$ cat src/rtl/ac_datapath.sv
// Execution datapath and sequencer for the accumulator CPU.
// Owns PC, IR, accumulator and Z/C flags and drives the external synchronous RAM.
module ac_datapath #(
  parameter int ADDR_W   = 5,
  parameter int RESET_PC = 0,
  localparam int DATA_W  = ADDR_W + 3
) (
  input  logic              clk_i,
  input  logic              rst_i,
  input  logic              start_i,
  output logic [2:0]        op_o,
  input  logic              jmp_i,
  input  logic              wr_i,
  input  logic              wm_i,
  input  logic              alu_i,
  output logic [ADDR_W-1:0] mem_addr_o,
  output logic              mem_rd_o,
  output logic              mem_we_o,
  output logic [DATA_W-1:0] mem_wdata_o,
  input  logic [DATA_W-1:0] mem_rdata_i,
  output logic [DATA_W-1:0] acc_o,
  output logic [ADDR_W-1:0] pc_o,
  output logic              z_o,
  output logic              c_o,
  output logic              busy_o,
  output logic              halt_o
);

  typedef enum logic [2:0] {
    S_IDLE,
    S_FETCH,
    S_FETCH_W,
    S_EXEC,
    S_MEM_W,
    S_HALT
  } state_t;

  localparam logic [2:0] OP_LDA = 3'b010;
  localparam logic [2:0] OP_JMP = 3'b100;
  localparam logic [2:0] OP_JZ  = 3'b101;
  localparam logic [2:0] OP_JC  = 3'b110;
  localparam logic [2:0] OP_HLT = 3'b111;

  state_t              state;
  state_t              next_state;
  logic [ADDR_W-1:0]   pc;
  logic [DATA_W-1:0]   ir;
  logic [DATA_W-1:0]   acc;
  logic                z_flag;
  logic                c_flag;
  logic                alu_sub;
  logic                jump_taken;
  logic [2:0]          op;
  logic [ADDR_W-1:0]   operand;
  logic [DATA_W:0]     sum;
  logic [DATA_W-1:0]   diff;

  assign op      = ir[DATA_W-1:ADDR_W];
  assign operand = ir[ADDR_W-1:0];
  assign sum     = {1'b0, acc} + {1'b0, mem_rdata_i};
  assign diff    = acc - mem_rdata_i;

  // Strobes are forced low while reset is asserted so an in-flight STA never writes.
  always_comb begin
    next_state = state;
    mem_addr_o = pc;
    mem_rd_o   = 1'b0;
    mem_we_o   = 1'b0;
    jump_taken = 1'b0;
    case (state)
      S_IDLE, S_HALT: begin
        if (start_i) next_state = S_FETCH;
      end
      S_FETCH: begin
        mem_rd_o   = 1'b1;
        next_state = S_FETCH_W;
      end
      S_FETCH_W: next_state = S_EXEC;
      S_EXEC: begin
        if (jmp_i) begin
          jump_taken = (op == OP_JMP) || ((op == OP_JZ) && z_flag) || ((op == OP_JC) && c_flag);
          next_state = S_FETCH;
        end else if (wm_i) begin
          mem_addr_o = operand;
          mem_we_o   = 1'b1;
          next_state = S_FETCH;
        end else if (wr_i) begin
          mem_addr_o = operand;
          mem_rd_o   = 1'b1;
          next_state = S_MEM_W;
        end else if (op == OP_HLT) begin
          next_state = S_HALT;
        end else begin
          next_state = S_FETCH;
        end
      end
      S_MEM_W: next_state = S_FETCH;
      default: next_state = S_IDLE;
    endcase
    if (rst_i) begin
      mem_rd_o = 1'b0;
      mem_we_o = 1'b0;
    end
  end

  // alu_i is captured in EXEC so the ALU operation does not depend on the control unit in MEM_W.
  always_ff @(posedge clk_i) begin
    if (rst_i) begin
      state   <= S_IDLE;
      pc      <= ADDR_W'(RESET_PC);
      ir      <= '0;
      acc     <= '0;
      z_flag  <= 1'b0;
      c_flag  <= 1'b0;
      alu_sub <= 1'b0;
    end else begin
      state <= next_state;
      case (state)
        S_FETCH_W: begin
          ir <= mem_rdata_i;
          pc <= pc + 1'b1;
        end
        S_EXEC: begin
          alu_sub <= alu_i;
          if (jump_taken) pc <= operand;
        end
        S_MEM_W: begin
          if (op == OP_LDA) begin
            acc    <= mem_rdata_i;
            z_flag <= (mem_rdata_i == '0);
          end else if (alu_sub) begin
            acc    <= diff;
            c_flag <= (acc < mem_rdata_i);
            z_flag <= (diff == '0);
          end else begin
            acc    <= sum[DATA_W-1:0];
            c_flag <= sum[DATA_W];
            z_flag <= (sum[DATA_W-1:0] == '0);
          end
        end
        default: ;
      endcase
    end
  end

  assign op_o        = op;
  assign mem_wdata_o = acc;
  assign acc_o       = acc;
  assign pc_o        = pc;
  assign z_o         = z_flag;
  assign c_o         = c_flag;
  assign busy_o      = (state == S_FETCH) || (state == S_FETCH_W) || (state == S_EXEC) || (state == S_MEM_W);
  assign halt_o      = (state == S_HALT);

endmodule
$ cat config.mk
export PLATFORM = ihp-sg13g2
export DESIGN_NAME = ac_datapath
export DESIGN_NICKNAME = d
export VERILOG_FILES = /design/src/rtl/ac_datapath.sv
export SDC_FILE = /design/constraint.sdc
export NUM_CORES = 1
export LEC_CHECK = 0
export BUFFER_PORTS_ARGS = -buffer_cell sg13g2_buf_4
export CORE_UTILIZATION = 50
export DETAILED_ROUTE_END_ITERATION = 7
export PLACE_DENSITY = 0.74
export SLEW_MARGIN = 10
export SYNTH_ARGS = -nofsm -noshare
export SYNTH_HDL_FRONTEND = slang
export SYNTH_SLANG_ARGS = --single-unit
$ cat constraint.sdc
create_clock -name clk_i -period 1.48 [get_ports clk_i]
set_input_delay 0.148 -clock clk_i [delete_from_list [all_inputs] [get_ports clk_i]]
set_output_delay 0.148 -clock clk_i [all_outputs]
set_load 0.05 [all_outputs]
==> impl_metrics.toml, run 1 <==
[worst_setup_path]
end_kind = "flop"
cpPeakStageDelay_ps = 230
path_max_fanout = 7
worstPathArrival_ps = 1460
cp.required_ps = 1560
critical_path.cell_chain = "a22oi_1 -> o21ai_1 -> buf_2 -> a22oi_1 -> a21oi_1 -> a22oi_1 -> mux2_1 -> a21oi_1"
cp_common_cell = "a22oi_1"
crit_path_start_kind = "flop"
crit_slowest_cell = "dfrbpq_2"
path_class = "flop to flop"

[sta]
period_share_pct = 93.3
slew_violations = 0
hold_viol = 0
skew_ps = 8.20
drv_fanout = 0
period_minus_slack_ps = 1380
setup_violations = 0
tightest_slew_ps = 314
slew_headroom_pct = 87.5
setup_tns_ps = 0
max_clock_freq_mhz = 724

[die]
dieArea_um2 = 18700
die_height_um = 137
tap_cells = 0
row_count = 26
ioPinCount = 50
core_um2 = 9950
initial_utilization_pct = 51.9
die_x_um = 137

[final_layout]
postLayoutCoreUtil_pct = 61.8
nFillCells = 570
final_cell_mix = "56 x nand2_1, 54 x buf_4, 54 x buf_1"
final_common_cell = "nand2_1"
layout-area-overhead-vs-synth_pct = 19.2
drive_gt1_share_pct = 14.9
layout.nets = 537
fin_cells = 523
final_area_um2 = 6160
antenna_cells = 0

[yosys]
synth.cell_area_um2 = 5170
yosysTopAreaCellShare_pct = 25.6
yosysSeqAreaShare_pct = 25.6
ys_ff_latch = 27
post_synth.cell_area_avg_um2 = 12.0
synth_area_leaders = "dfrbpq_1 26%, nand2_1 7.9%, a21oi_1 6.8%"
synth_top_flop_cell = "dfrbpq_1"
synthDistinctLibCells = 37
yosysWarningCount = 1
synth_largest_area_cell = "dfrbpq_1"
netlist_instances = 432

[drt]
initialDrtViolationCount = 315
drt-wirelength-per-cell_um = 22.1
avgViaCountPerCell = 6.07
vias = 3174
drt_pass1_iterations = 5
drcViolationCount = 0
finalWirelength_um = 11600
ant_nets = 0

[global_route]
antenna_found_initial = 0
grt_use_total_pct = 8.64
gr-total-overflow = 0
grt_pass1_vias = 3103
grt_max_degree = 9
grt_pass1_wl_um = 18700

[power]
leakagePower_nw = 266
max-vdd-ir-drop_mv = 4.18
p_total_w = 0.00177
p_per_area_nw_per_um2 = 287

[hold_path]
worstHoldPathType = "primary input to flop"

[clocking]
path_clk_slew_ps = 60
clk_latency_ps = 200
cts_tree = "done"
cts_sinks = 27
htreeDepth = 2
cts_buffers = 5
cts.path.max_buffers = 2
root_buffer = "buf_4"
cts_hold_buf = 0

[run]
drv_cap = 0

[place]
dpl.cell_count = 505
place_area_um2 = 5960
port_buffers = 49
dpl.hpwl_um = 9390
gp_congestion = 0.531

[outcome]
status = "finished clean"
[layout make-up]
class | count | area [µm²] | area share (%)
multi-input cells | 338 | 3300 | 53.6
flip-flops and latches | 27 | 1330 | 21.6
repair buffers | 104 | 1130 | 18.4
tie cells | 27 | 196 | 3.18
inverters | 19 | 105 | 1.71
clock buffers | 7 | 87.1 | 1.41
clock inverters | 1 | 5.44 | 0.0884
[path summary, 6_finish.rpt]
check	to	from	slack, ps	cells after the start
max	acc_o[6]	acc_o[1]	100	8
min	acc_o[7]	rst_i	90	2
max reg2reg	acc_o[6]	acc_o[1]	100	8
min reg2reg	ir[1]	ir[1]	320	2
[sequential cells by signal, indices dropped and copies added (netlist names)]
register / flops
alu_sub: 1
c_o: 1
ir: 8
state: 3
z_o: 1
pc_o: 5
acc_o: 8
[stage by stage]
stage          hold slack (ps)  setup slack (ps)
2_1_floorplan              254              14.7
3_3_place_gp               297               102
3_5_place_dp               299              72.8
4_1_cts                   76.3              61.4
5_1_grt                   73.9             -9.09
6_report                  85.2              99.4
[routing by layer]
metal | wire (µm) | up-vias | part of all wire (%) | global-route usage, %
Metal5 | 4 | - | 0.035 | 0
Metal4 | 693 | 2 | 6.0 | 0.507
Metal3 | 5010 | 118 | 43 | 13.3
Metal2 | 5880 | 1396 | 51 | 21.7
Metal1 | - | 1658 | - | -
[cell usage after synthesis, types with 13 or more instances]
master and n:
nand2_1 56, nor2_1 41, a21oi_1 39, o21ai_1 37
buf_1 35, dfrbpq_1 27, inv_1 19, nand2b_1 18
a221oi_1 17, nor3_1 17, and2_1 14, a22oi_1 13
[where the power goes]
group / switching [W] / total, W / internal, W
Sequential: 0.0000264 / 0.00106 / 0.00103
Clock: 0.000186 / 0.000329 / 0.000143
Combinational: 0.000240 / 0.000385 / 0.000146
Total: 0.000452 / 0.00177 / 0.00132
[timing repair]
action | in CTS | in global routing
pin swaps | 1 | 5
setup buffers | 1 | 9
setup endpoints to repair | 4 | 9
endpoints found under the hold margin | 0 | 0
resized for setup | 0 | 4
gates cloned | 0 | 0
[cell families after synthesis]
logic type / synth area share (%)
multiplexers: 3.86
XOR/XNOR: 1.97
other: 0.141
AND/OR/NAND/NOR: 34.6
flip-flops: 25.6
buffers and inverters: 10.5
AO/OA/AOI/OAI: 23.4
[critical path, delay by kind of cell, from the launching register on]
| family | cells | cell delay (ps) |
|---|---|---|
| AOI/OAI and AO/OA | 6 | 740 |
| DFF | 1 | 230 |
| muxes | 1 | 190 |
| buffers and inverters | 1 | 100 |
Note: power is estimated with default switching activity, not from simulation.
==> run 2: changes to the inputs <==
Settings changed: RECOVER_POWER from default to 50.
==> run 2 against run 1 <==
Net effect: critical path depth is the same; via count grew 0.63%; global-route usage is the same; first-iteration DRC count grew 4.4%; critical path type unchanged.
==> impl_metrics.toml, run 2 (synthesis gave the netlist of run 1 again) <==
[clocking]
htreeDepth = 2
root_buffer = "buf_4"
path_clk_slew_ps = 60
cts_sinks = 27
clk_latency_ps = 200
cts_buffers = 5
cts_tree = "done"
cts.path.max_buffers = 2
cts_hold_buf = 0

[global_route]
antenna_found_initial = 0
grt_pass1_vias = 3103
grt_pass1_wl_um = 18700
grt_max_degree = 9
grt_use_total_pct = 8.64
gr-total-overflow = 0

[place]
dpl.cell_count = 505
dpl.hpwl_um = 9390
place_area_um2 = 5960
port_buffers = 49
gp_congestion = 0.531

[worst_setup_path]
reg2reg_from = "acc_o[1]"
crit_path_start_kind = "flop"
path_class = "flop to flop"
critical-path-top-delay-family = "compound AO/OA/AOI/OAI gates"
cp.required_ps = 1560
path_buf_inv = 1
cp_common_cell = "a22oi_1"
critical_path.cell_chain = "a22oi_1 -> o21ai_1 -> buf_2 -> a22oi_1 -> a21oi_1 -> a22oi_1 -> mux2_1 -> a21oi_1"
crit_slowest_cell = "dfrbpq_2"
end_kind = "flop"
worstPathArrival_ps = 1460
cpPeakStageDelay_ps = 230
path_max_fanout = 7
crit_start = "acc_o[1]"

[final_layout]
layout.nets = 537
drive_gt1_share_pct = 10.3
nFillCells = 584
fin_cells = 523
final_common_cell = "buf_1"
antenna_cells = 0
layout-area-overhead-vs-synth_pct = 15.8
final_cell_mix = "78 x buf_1, 56 x nand2_1, 41 x nor2_1"
final_area_um2 = 5980

[sta]
drv_fanout = 0
period_minus_slack_ps = 1380
hold_viol = 0
period_share_pct = 93.3
setup_tns_ps = 0
slew_violations = 0
slew_headroom_pct = 87.1
setup_violations = 0
max_clock_freq_mhz = 724
tightest_slew_ps = 323
skew_ps = 8.31

[outcome]
status = "finished clean"

[drt]
drcViolationCount = 0
avgViaCountPerCell = 6.11
ant_nets = 0
vias = 3194
initialDrtViolationCount = 329
drt_pass1_iterations = 5
finalWirelength_um = 11600
drt-wirelength-per-cell_um = 22.2

[hold_path]
worstHoldPathType = "primary input to flop"
min_from = "rst_i"

[power]
leakagePower_nw = 270
p_per_area_nw_per_um2 = 294
max-vdd-ir-drop_mv = 4.18

[die]
core_um2 = 9950
tap_cells = 0
die_x_um = 137
dieArea_um2 = 18700
die_height_um = 137
ioPinCount = 50
row_count = 26
initial_utilization_pct = 51.9

[run]
drv_cap = 0
[run 2: changes by cell type in the layout (fill, tap and decap cells not counted)]
| cell | change |
|---|---|
| buf_1 | +24 |
| buf_4 | -24 |
[run 2: area by class of cell]
class	count	area [µm²]	area share [%]
Tie cell	27	196	3.28
Clock inverter	1	5.44	0.0910
Timing Repair Buffer	104	956	16.0
Clock buffer	7	87.1	1.46
Multi-Input combinational cell	338	3300	55.2
Sequential cell	27	1330	22.3
Inverter	19	105	1.76
[run 2: path summary, 6_finish.rpt]
path | to | slack, ps | cells after the start
setup / recovery | acc_o[6] | 100 | 8
setup reg to reg | acc_o[6] | 100 | 8
hold / removal | acc_o[7] | 90 | 2
hold reg to reg | ir[1] | 320 | 2
[run 2: timing repair]
item / 4_1_cts / 5_1_grt
setup buffers: 1 / 9
pin swaps: 1 / 5
gates resized for setup: 0 / 4
endpoints found under the setup margin: 4 / 9
[run 2: power breakdown]
part	total (W)	internal [W]	switching [W]
clock network	0.000329	0.000143	0.000185
registers	0.00105	0.00103	0.0000258
logic	0.000377	0.000137	0.000240
[run 2: per-stage QoR]
| step | setup WS [ps] | utilization, % | power [W] | hold WS [ps] |
|---|---|---|---|---|
| floorplan | 14.7 | - | 0.00134 | 254 |
| global placement | 102 | 59.9 | 0.00144 | 297 |
| detailed placement | 72.8 | 59.9 | 0.00145 | 299 |
| CTS | 61.4 | 61.1 | 0.00177 | 76.3 |
| global route | -9.09 | 60.1 | 0.00184 | 73.9 |
| finish | 98.7 | 60.1 | 0.00176 | 87.0 |
[run 2: layer usage]
metal	share of wire, %	GRT usage [%]	vias to the layer above	wire [µm]
Metal5	0.017	0	-	2
Metal4	6.0	0.507	2	699
Metal3	44	13.3	117	5050
Metal2	50	21.7	1416	5830
Metal1	-	-	1659	-
==> run 3: changes to the inputs <==
Settings changed: PLACE_DENSITY 0.74 to 0.83.
==> run 3 against run 2 <==
Net effect: core utilization grew 0.15 points; sequential power is essentially flat; highest routed layer is now Metal4; non-clock buffer count shrank 2; worst hold slack gained 39 ps; clock skew grew 1.0 ps.
==> impl_metrics.toml, run 3 (synthesis gave the netlist of run 1 again) <==
[outcome]
status = "finished clean"

[worst_setup_path]
endpoint = "acc_o[7]"
critical_path.cell_chain = "a22oi_1 -> o21ai_1 -> buf_1 -> a221oi_1 -> buf_1 -> nor2_1 -> nor2b_1 -> nor4_2 -> a21oi_2"
reg2reg_from = "acc_o[0]"
crit_slowest_cell = "dfrbpq_1"
cpPeakStageDelay_ps = 240
crit_path_start_kind = "flop"
rrSetupSlack_ps = 50
reg2regPathDepth = 9
cp_common_cell = "buf_1"
r2r-end = "acc_o[7]"
worstPathArrival_ps = 1510
cp.required_ps = 1570
crit_start = "acc_o[0]"
path_class = "flop to flop"
cp.depth = 9
path_max_fanout = 5
path_buf_inv = 2
critical-path-top-delay-family = "compound AO/OA/AOI/OAI gates"
end_kind = "flop"

[sta]
setup_tns_ps = 0
tightest_slew_ps = 317
max_clock_freq_mhz = 702
rsz0062_at_grt = "yes"
skew_ps = 9.34
setup_violations = 0
fin_hold_ws_ps = 126
period_minus_slack_ps = 1430
period_share_pct = 96.3
slew_violations = 0
slew_headroom_pct = 87.4
drv_fanout = 0
hold_viol = 0

[die]
tap_cells = 0
core_um2 = 9950
initial_utilization_pct = 51.9
row_count = 26
die_x_um = 137
dieArea_um2 = 18700
die_height_um = 137
ioPinCount = 50

[drt]
wl_metal2_um = 6090
drt_pass1_iterations = 4
highest_layer = "Metal4"
initialDrtViolationCount = 374
metal4_length_um = 766
drt-wirelength-per-cell_um = 22.9
vias = 3276
finalWirelength_um = 11900
wl_metal3_um = 5080
avgViaCountPerCell = 6.29
drcViolationCount = 0
ant_nets = 0

[clocking]
htreeDepth = 2
cts_tree = "done"
cts_hold_buf = 0
cts_buffers = 5
root_buffer = "buf_4"
path_clk_slew_ps = 60
cts_sinks = 27
clk_latency_ps = 210
cts.path.max_buffers = 2

[power]
power_frac_comb_pct = 21.8
swShare_pct = 25.7
p_per_area_nw_per_um2 = 294
p_total_w = 0.00177
seqPwrFrac_pct = 59.8
cellInternalPower_w = 0.00131
max-vdd-ir-drop_mv = 10.8
pwr-share-clk_pct = 18.4
p_switching_w = 0.000453
leakagePower_nw = 267

[final_layout]
final_common_cell = "buf_1"
layout-area-overhead-vs-synth_pct = 16.1
postLayoutCoreUtil_pct = 60.2
final_cell_mix = "69 x buf_1, 56 x nand2_1, 41 x nor2_1"
antenna_cells = 0
drive_gt1_share_pct = 11.3
layout.nets = 535

[run]
drv_cap = 0

[global_route]
gr-total-overflow = 0
antenna_found_initial = 0
grt_max_degree = 9
grt_use_total_pct = 8.60
grt_pass1_wl_um = 18500
grt_pass1_vias = 3040

[place]
port_buffers = 49
gp_congestion = 0.512
dpl.hpwl_um = 9530

[hold_path]
worstHoldPathType = "primary input to flop"
[run 3: cell count changes in the layout (fill, tap and decap cells not counted), sizes merged]
| cell | previous run | this run |
|---|---|---|
| buf | 111 | 109 |
[run 3: worst register-to-register path, delay by kind of cell (launching register included)]
family	cells	stage delay, ps
buffers and inverters	2	240
AOI/OAI and AO/OA	4	520
DFF	1	240
and+or+nand+nor	3	320
[run 3: worst min path at each step]
stage | start | to | slack (ps) | depth (start not counted)
6_report | alu_i | alu_sub | 130 | 3
5_1_grt | alu_i | alu_sub | 120 | 3
4_1_cts | alu_i | alu_sub | 120 | 3
3_5_place_dp | ir[1] | ir[1] | 310 | 2
3_3_place_gp | ir[2] | ir[2] | 310 | 2
2_1_floorplan | alu_i | alu_sub | 250 | 2
[run 3: what timing repair did]
item / 4_1_cts / 5_1_grt
setup endpoints to repair: 0 / 10
gates resized for setup: 0 / 2
setup buffers: 0 / 6
[run 3: routing by layer]
metal,vias to the layer above,global-route usage [%]
Metal1,1655,-
Metal2,1490,22.7
Metal3,131,12.9
Metal4,0,0
Metal5,-,0
[run 3: layout make-up]
type                       instances  area (µm²)
multi-input combinational        338        3300
tie                               27         196
clock buffer                       7        87.1
timing repair buffer             102         976
fill                             604        3960
sequential                        27        1330
clock inverter                     1        5.44
inverter                          19         103
[run 3: power groups by stage]
stage,Sequential (W),Combinational [W],Clock (W)
6_report,0.00106,0.000385,0.000325
5_1_grt,0.00106,0.000417,0.000375
4_1_cts,0.00106,0.000383,0.000343
3_5_place_dp,0.00107,0.000381,0
3_3_place_gp,0.00107,0.000373,0
2_1_floorplan,0.00107,0.000270,0
[run 3: stage by stage]
step                      worst slack [ps]  area (µm²)  cells
after floorplan                       14.7        5360    458
after global placement                 112        5990    507
after detailed placement              75.4        5990    507
after CTS                             3.56        6080    515
after global routing                 -38.4        6000    521
final                                 54.9        6000    521
